===== src/rtl/rom_ctrl_scan_pkg.sv =====
// Shared types and address helpers for the ROM scan counter.
// Latency: none (types and constant functions only); backpressure: not applicable.
package rom_ctrl_scan_pkg;

    typedef enum logic [1:0] {
        StScan  = 2'd0,
        StDrain = 2'd1,
        StDone  = 2'd2
    } scan_state_e;

    function automatic int vbits(input int value);
        return (value <= 1) ? 1 : $clog2(value);
    endfunction

    function automatic int rom_non_top_count(input int depth, input int top_count);
        return depth - top_count;
    endfunction

    function automatic int last_non_top_addr(input int depth, input int top_count);
        return depth - top_count - 1;
    endfunction

endpackage


===== src/rtl/rom_ctrl_scan_buf.sv =====
// Small synchronous FIFO holding {data, address} of returned ROM reads.
// Latency: one cycle write-to-visible; backpressure: rd_rdy low holds the head, writer must respect level.
module rom_ctrl_scan_buf
    import rom_ctrl_scan_pkg::*;
#(
    parameter int Depth = 2,
    parameter int Width = 8
) (
    input  logic                         clk_i,
    input  logic                         rst_ni,
    input  logic                         clr,
    input  logic                         wr_vld,
    input  logic [Width-1:0]             wr_dat,
    input  logic                         rd_rdy,
    output logic                         rd_vld,
    output logic [Width-1:0]             rd_dat,
    output logic [$clog2(Depth+1)-1:0]   level
);

    localparam int PtrW = vbits(Depth);
    localparam int CntW = $clog2(Depth + 1);

    logic [Width-1:0] mem [Depth];
    logic [PtrW-1:0]  wr_ptr;
    logic [PtrW-1:0]  rd_ptr;
    logic [CntW-1:0]  cnt;
    logic             push;
    logic             pop;

    function automatic logic [PtrW-1:0] ptr_inc(input logic [PtrW-1:0] p);
        return (p == PtrW'(Depth - 1)) ? '0 : p + PtrW'(1);
    endfunction

    assign rd_vld = (cnt != '0);
    assign rd_dat = mem[rd_ptr];
    assign level  = cnt;
    assign pop    = rd_vld && rd_rdy;
    // The upstream credit check guarantees a free slot for every write.
    assign push   = wr_vld;

    always_ff @(posedge clk_i) begin
        if (!rst_ni || clr) begin
            wr_ptr <= '0;
            rd_ptr <= '0;
            cnt    <= '0;
            for (int i = 0; i < Depth; i++) begin
                mem[i] <= '0;
            end
        end else begin
            if (push) begin
                mem[wr_ptr] <= wr_dat;
                wr_ptr      <= ptr_inc(wr_ptr);
            end
            if (pop) begin
                rd_ptr <= ptr_inc(rd_ptr);
            end
            case ({push, pop})
                2'b10:   cnt <= cnt + CntW'(1);
                2'b01:   cnt <= cnt - CntW'(1);
                default: cnt <= cnt;
            endcase
        end
    end

endmodule


===== src/rtl/rom_ctrl_scan_counter.sv =====
// Sequential ROM scanner: issues reads 0..RomDepth-1 and streams {data, addr} out in order.
// Latency: ReadLatency+1 cycles read-to-present; backpressure via credits; ROM_CTRL_SCAN_RESTART_EN enables rescan from Done.
module rom_ctrl_scan_counter
    import rom_ctrl_scan_pkg::*;
#(
    parameter int  RomDepth    = 16,
    parameter int  RomTopCount = 2,
    parameter int  DataWidth   = 40,
    parameter int  ReadLatency = 1,
    localparam int AW          = vbits(RomDepth)
) (
    input  logic                 clk_i,
    input  logic                 rst_ni,
    output logic                 read_req_o,
    output logic [AW-1:0]        read_addr_o,
    input  logic [DataWidth-1:0] rom_data_i,
    output logic                 data_vld_o,
    input  logic                 data_rdy_i,
    output logic [DataWidth-1:0] data_o,
    output logic [AW-1:0]        data_addr_o,
    output logic                 data_last_nontop_o,
    output logic                 data_top_o,
    input  logic                 restart_i,
    output logic                 done_o
);

    localparam int BufDepth   = ReadLatency + 1;
    localparam int CntW       = $clog2(BufDepth + 1);
    localparam int LastAddr   = RomDepth - 1;
    localparam int LastNonTop = last_non_top_addr(RomDepth, RomTopCount);
    localparam int FirstTop   = rom_non_top_count(RomDepth, RomTopCount);

    scan_state_e            state;
    logic [AW-1:0]          issue_addr;
    logic                   pipe_vld  [ReadLatency];
    logic [AW-1:0]          pipe_addr [ReadLatency];
    logic [CntW-1:0]        inflight;
    logic [CntW-1:0]        buf_level;
    logic [CntW:0]          used;
    logic                   issue;
    logic                   buf_pop;
    logic                   restart_req;
    logic [DataWidth+AW-1:0] buf_rdat;

`ifdef ROM_CTRL_SCAN_RESTART_EN
    assign restart_req = (state == StDone) && restart_i;
`else
    logic unused_restart;
    assign restart_req    = 1'b0;
    assign unused_restart = restart_i;
`endif

    always_comb begin
        inflight = '0;
        for (int i = 0; i < ReadLatency; i++) begin
            inflight = inflight + CntW'(pipe_vld[i]);
        end
    end

    // A word popped this cycle frees its slot immediately, which keeps one word per cycle at full rate.
    assign used    = {1'b0, inflight} + {1'b0, buf_level} - (CntW+1)'(buf_pop);
    assign issue   = rst_ni && (state == StScan) && (used < (CntW+1)'(BufDepth));
    assign buf_pop = data_vld_o && data_rdy_i;

    assign read_req_o  = issue;
    assign read_addr_o = issue_addr;

    rom_ctrl_scan_buf #(
        .Depth (BufDepth),
        .Width (DataWidth + AW)
    ) u_buf (
        .clk_i  (clk_i),
        .rst_ni (rst_ni),
        .clr    (restart_req),
        .wr_vld (pipe_vld[ReadLatency-1]),
        .wr_dat ({rom_data_i, pipe_addr[ReadLatency-1]}),
        .rd_rdy (data_rdy_i),
        .rd_vld (data_vld_o),
        .rd_dat (buf_rdat),
        .level  (buf_level)
    );

    assign data_o             = buf_rdat[DataWidth+AW-1:AW];
    assign data_addr_o        = buf_rdat[AW-1:0];
    assign data_last_nontop_o = data_vld_o && (data_addr_o == AW'(LastNonTop));
    assign data_top_o         = data_vld_o && (data_addr_o >= AW'(FirstTop));

    always_ff @(posedge clk_i) begin
        if (!rst_ni || restart_req) begin
            state      <= StScan;
            issue_addr <= '0;
            done_o     <= 1'b0;
            for (int i = 0; i < ReadLatency; i++) begin
                pipe_vld[i]  <= 1'b0;
                pipe_addr[i] <= '0;
            end
        end else begin
            pipe_vld[0]  <= issue;
            pipe_addr[0] <= issue_addr;
            for (int i = 1; i < ReadLatency; i++) begin
                pipe_vld[i]  <= pipe_vld[i-1];
                pipe_addr[i] <= pipe_addr[i-1];
            end
            case (state)
                StScan: begin
                    if (issue) begin
                        if (issue_addr == AW'(LastAddr)) begin
                            state <= StDrain;
                        end else begin
                            issue_addr <= issue_addr + AW'(1);
                        end
                    end
                end
                StDrain: begin
                    if (buf_pop && (data_addr_o == AW'(LastAddr))) begin
                        state  <= StDone;
                        done_o <= 1'b1;
                    end
                end
                StDone:  state <= StDone;
                default: state <= StScan;
            endcase
        end
    end

endmodule


===== config.mk =====
export PLATFORM = ihp-sg13g2
export DESIGN_NAME = rom_ctrl_scan_counter
export DESIGN_NICKNAME = d
export VERILOG_FILES = /design/src/rtl/rom_ctrl_scan_pkg.sv /design/src/rtl/rom_ctrl_scan_buf.sv /design/src/rtl/rom_ctrl_scan_counter.sv
export SDC_FILE = /design/constraint.sdc
export NUM_CORES = 1
export LEC_CHECK = 0
export ABC_AREA = 0
export ABC_CLOCK_PERIOD_IN_PS = 1950
export BUFFER_PORTS_ARGS = -buffer_cell sg13g2_buf_4
export CAP_MARGIN = 15
export CELL_PAD_IN_SITES_DETAIL_PLACEMENT = 1
export CELL_PAD_IN_SITES_GLOBAL_PLACEMENT = 1
export CORE_MARGIN = 24
export CORE_UTILIZATION = 45
export CTS_CLUSTER_SIZE = 5
export DETAILED_ROUTE_END_ITERATION = 6
export HOLD_SLACK_MARGIN = 0.15
export PLACE_DENSITY = 0.77
export SYNTH_ARGS = -nofsm -noshare
export SYNTH_HDL_FRONTEND = slang
export SYNTH_HIERARCHICAL = 1
export SYNTH_SLANG_ARGS = --single-unit

===== constraint.sdc =====
create_clock -name clk_i -period 1.95 [get_ports clk_i]
set_input_delay 0.0975 -clock clk_i [delete_from_list [all_inputs] [get_ports clk_i]]
set_output_delay 0.0975 -clock clk_i [all_outputs]
set_load 0.005 [all_outputs]

Word-level counts from Yosys, hierarchy flattened --
Memories as Yosys holds them, arrays and structs flattened. A register that Yosys moved wholly into a read port is not among the register bits. Index checks and enable logic that the tools add are counted.
Word-level totals: bits in writable memories 93, register bits 11, memories kept 3, input bits 44, output and inout port bits 53
Memories:
- u_buf.mem | depth 2, bits a word 44, rd ports 1, clocked after memory_dff 1, wr ports 2, line rom_ctrl_scan_buf.sv:23 | logic [Width-1:0] mem [Depth];
- pipe_addr | depth 1, bits a word 4, rd ports 1, clocked after memory_dff 0, wr ports 1, line rom_ctrl_scan_counter.sv:36 | logic [AW-1:0] pipe_addr [ReadLatency];
- pipe_vld | depth 1, bits a word 1, rd ports 1, clocked after memory_dff 0, wr ports 1, line rom_ctrl_scan_counter.sv:35 | logic pipe_vld [ReadLatency];
Cells by class: reduce and logical (&&, ||, !) cells 15, equal/unequal tests 10, add/sub/neg operators 7, bitwise logic cells 1, mux-type cells 21, magnitude comparators 2
Operators by type and width (number):
- 2-to-1 mux 44 bit | 1
- OR reduction 44 bit | 1
- 2-to-1 mux 1 bit | 14
- == test 4 bit (second input constant) | 3
- logical AND 1 bit | 6
- 2-to-1 mux 2 bit | 3
- one-hot mux 2 bit (3 select lines) | 1
- AND reduction 3 bit | 2
- adder 4 x 1 -> 4 bit (second input constant) | 1
- == test 2 x 1 -> 1 bit (second input constant) | 2
- == test 2 bit (second input constant) | 2
- greater-or-equal comparator 4 bit (second input constant) | 1
- 2-to-1 mux 4 bit | 1
- inequality test 2 bit (second input constant) | 2
- one-hot mux 2 bit (2 select lines) | 1
- nonzero test 2 bit | 2
- OR reduction 4 bit | 1
- adder 1 x 2 -> 3 bit | 1
- < comparator 3 x 2 -> 1 bit (second input constant) | 1
- subtractor 3 x 1 -> 3 bit | 1
- adder 1 bit (second input constant) | 2
- adder 2 x 1 -> 2 bit (second input constant) | 1
- zero test 2 bit | 1
- inequality test 2 x 1 -> 1 bit (second input constant) | 1
- 4 further kinds | 4

Longest topological paths before layout --
depth in word-level cells 7, gate-level depth with buffers 7, mapped depth without buffers 5

By module --
Netlist, hierarchy kept.
Modules (own cells, without submodules):
- rom_ctrl_scan_buf | cells each 462, area an instance 8848.8 um^2, seq. area each 4556.0 um^2, instances 1
- rom_ctrl_scan_counter | cells each 62, area an instance 1059.6 um^2, seq. area each 587.9 um^2, instances 1

Worst setup path after synthesis --
Ideal clock, no wire load.
kind reg-to-reg, from register u_buf.cnt[1], in the netlist u_buf/level[1], to register issue_addr[0], in the netlist read_addr_o[0], arrival time 0.905 ns, setup slack 0.923 ns, stages on the path, launching flop included 6, library setup time 0.122 ns, required time 1.828 ns, period minus slack after synthesis 1.027 ns, path through dfrbpq_1 or2_1 nand2_2 or4_2 nand4_1 mux2_1
Between the ends: word-level cells in the longest chain between the ends 6, elaborated cells on any way between the ends 7, classes of those cells 2 x add/sub; 1 x order compare; 4 x reduce/logical
RTL lines:
- start, declared | line rom_ctrl_scan_buf.sv:26 | logic [CntW-1:0] cnt;
- start signal, assigned | line rom_ctrl_scan_buf.sv:58 | 2'b10: cnt <= cnt + CntW'(1);
- start signal, assigned | line rom_ctrl_scan_buf.sv:59 | 2'b01: cnt <= cnt - CntW'(1);
- start signal, assigned | line rom_ctrl_scan_buf.sv:60 | default: cnt <= cnt;
- nonzero test 2 bit | line rom_ctrl_scan_buf.sv:34 | assign rd_vld = (cnt != '0);
- named net data_vld_o | line rom_ctrl_scan_counter.sv:17 | output logic data_vld_o,
- logical AND 1 bit | line rom_ctrl_scan_counter.sv:63 | assign buf_pop = data_vld_o && data_rdy_i;
- subtractor 3 x 1 -> 3 bit | line rom_ctrl_scan_counter.sv:61 | assign used = {1'b0, inflight} + {1'b0, buf_level} - (CntW+1)'(buf_pop);
- < comparator 3 x 2 -> 1 bit | line rom_ctrl_scan_counter.sv:62 | assign issue = rst_ni && (state == StScan) && (used < (CntW+1)'(BufDepth));
- logical AND 1 bit | line rom_ctrl_scan_counter.sv:62
- AND reduction 3 bit (no line)
- end signal, assigned | line rom_ctrl_scan_counter.sv:110 | issue_addr <= issue_addr + AW'(1);
- end, declared | line rom_ctrl_scan_counter.sv:34 | logic [AW-1:0] issue_addr;
The timed path passes the listed nets, and every way through them passes these cells. A chain may end at the register's enable or synchronous reset.

==> results.cfg <==
[power_and_ir_drop]
leakagePower_nw = 535
peakVddDrop_v = 0.0168
powerDensity_mw_per_mm2 = 402
power.total_mw = 5.26

[die]
die_height_um = 196
ios = 97
tap_cells = 0
dieArea_sq_mm = 0.0386
dieWidth_um = 196
rows = 38
coreArea_sq_mm = 0.0213
initial_utilization = 0.465

[clock_network]
numClockSinks = 105
cts_buffers = 17
insertion_delay_ps = 300
clk_pin_slew_ps = 30
cts.path.max_buffers = 2
htree_levels = 4
cts_setup_buffers = 0
root_buffer = buf_8
cts_tree = done

[grt]
overflow = 0
grtUsageTotal = 0.0722
grt_pass1_vias = 4629
grt_max_degree = 17
grt_pass1_wl_um = 32200
antenna_found_initial = 0

[detailed_routing]
antenna_left = 0
route.detailed.drc = 0
vias = 4170
wl_um = 20300
dr.pass1.iters = 4
viasPerCell = 5.20
wl_metal4_um = 169
metal2Wirelength_um = 11700
wl_metal3_um = 8380
wl_per_cell_um = 25.3
initialDrtViolationCount = 157

[timing]
drv_fanout = 1
maxSlewViolCount = 0
finalSetupViolCount = 0
min_period_ps = 1530
hold_viol_final = 0
timing.final.crit_share = 0.786
relSlewSlack = 0.888
holdWs_ps = 291
tightest_slew_ps = 282
tns_ps = 0
fmax_mhz = 653
rsz0062_at_grt = false
fin_ws_ps = 418
finClkSkew_ps = 13.7

[worst_setup_path]
critPathTopFamily = buffers and inverters
path_class = reg2out
path_cells = buf_1 -> buf_1 -> mux2_1 -> buf_4
worstPathMaxFanout = 8
cp_data_required_time_ps = 1850
cp_num_buf_inv = 3
crit_path_end_kind = primary output
crit_arrival_ps = 1430
cpMostUsedCell = buf_1
start_kind = register
slowest_stage = dfrbpq_1
cp_slowest_stage_delay_ps = 280

[layout]
area_growth_syn_to_layout_pct = 32.0
final_cell_mix = 140 x nand2_1, 105 x dfrbpq_1, 105 x tiehi
final_common_cell = nand2_1
multi_input_area_sq_mm = 0.00390
nets = 841
layout-drive-gt1-share = 0.252
regArea_sq_mm = 0.00514
stdcell_area_sq_mm = 0.0131
n_fill_cell = 1312
diodes = 0
fin_cells = 802
fin_util = 0.614

[place]
dp_hpwl_um = 15400
numPortBuffers = 95
dpl_cell_area_sq_mm = 0.0116
dp_cells = 735
place.gp.congestion = 0.521
post-place-ws_ps = 626

[synth]
synth_seq_cells = 105
seq_area_frac_synth = 0.519
yosys_warnings = 4
synth_top_area_frac = 0.519
synth_xor_area_frac = 0.00146
avgSynthCellArea_sq_um = 18.9
synth_comb_area_leader = simple AND/OR/NAND/NOR gates
synth_simple_gate_area_frac = 0.188
yosys.area.top_type = dfrbpq_1
synthCells = 524
syn_area_sq_mm = 0.00991
synth_compound_area_frac = 0.116
muxShareOfSynthArea = 0.0879
synthTopCellsByArea = dfrbpq_1 52%, nand2_1 10%, mux2_1 8.8%, a21oi_2 5.9%, a21oi_1 5.2%
ys_types = 30

[outcome]
outcome = finished with violations
violations = fanout limit

[run]
cap_viol_max_count = 0

[hold_path]
min_path_type = reg2reg
## synthesized netlist by cell type
cell      number
a21o_1         1
a21oi_1       57
a21oi_2       40
a221oi_1       1
and2_1         4
and2_2         1
and3_1         1
and4_1         1
buf_16         5
buf_4         16
buf_8         15
dfrbpq_1     105
inv_1          6
mux2_1        48
nand2_1      140
nand2_2       41
nand2b_1       4
nand3_1        4
nand4_1        4
nor2_1        14
nor2b_1        4
nor2b_2        1
nor3_1         1
nor4_2         1
o21ai_1        3
or2_1          1
or4_2          1
tiehi          2
tielo          1
xor2_1         1
## state kept, by name, summed over array words and instances, names as in the netlist, named ones only
signal,flops
u_buf/mem,88
u_buf/level,2
u_buf/rd_ptr,1
read_addr_o,4
state,2
done_o,1
pipe_addr,4
pipe_vld,1
u_buf/wr_ptr,1
## cell families after synthesis
| logic type | after synthesis |
|---|---|
| AO/OA/AOI/OAI | 102 |
| XOR/XNOR | 1 |
| buffers and inverters | 42 |
| flip-flops | 105 |
| multiplexers | 48 |
| other | 3 |
| AND/OR/NAND/NOR | 223 |
## timing repair
item | CTS | global route
gates resized for setup | 0 | 0
hold endpoints to repair | 94 | 0
setup endpoints to repair | 0 | 0
hold buffers | 43 | 0
## final timing paths
check | from | end | slack, ps | depth (start not counted)
setup / recovery | register | data_o[25] | 420 | 4
hold / removal | done_o | done_o | 290 | 2
setup reg to reg | u_buf/wr_ptr | u_buf/mem[1][25] | 430 | 6
hold reg to reg | done_o | done_o | 290 | 2
## worst register-to-register path, stage by stage (launching register included)
cell and delay, ps:
dfrbpq_1 230, and2_1 170, buf_1 210, buf_1 260, nand2_1 100, a21oi_1 70
dlygate4sd3_1 380
## report_power, final
| part | switching [mW] | internal [mW] | total (mW) |
|---|---|---|---|
| Clock | 0.629 | 1.24 | 1.87 |
| Sequential | 0.0213 | 2.98 | 3.00 |
| Combinational | 0.200 | 0.193 | 0.393 |
## per-layer routing
| layer | up-vias | global-route usage | part of all wire |
|---|---|---|---|
| Metal2 | 1882 | 0.189 | 0.58 |
| Metal1 | 2260 | - | - |
| Metal3 | 28 | 0.109 | 0.41 |
| Metal5 | - | 0 | 0 |
| Metal4 | 0 | 0 | 0.0083 |
## cell type report
type,instances,area share
tie,106,0.0588
clock buffer,17,0.0573
inverter,6,0.00250
multi-input combinational,374,0.298
timing repair buffer,187,0.187
sequential,105,0.393
clock inverter,7,0.00291
No activity file was read; power rests on OpenSTA's default activity.
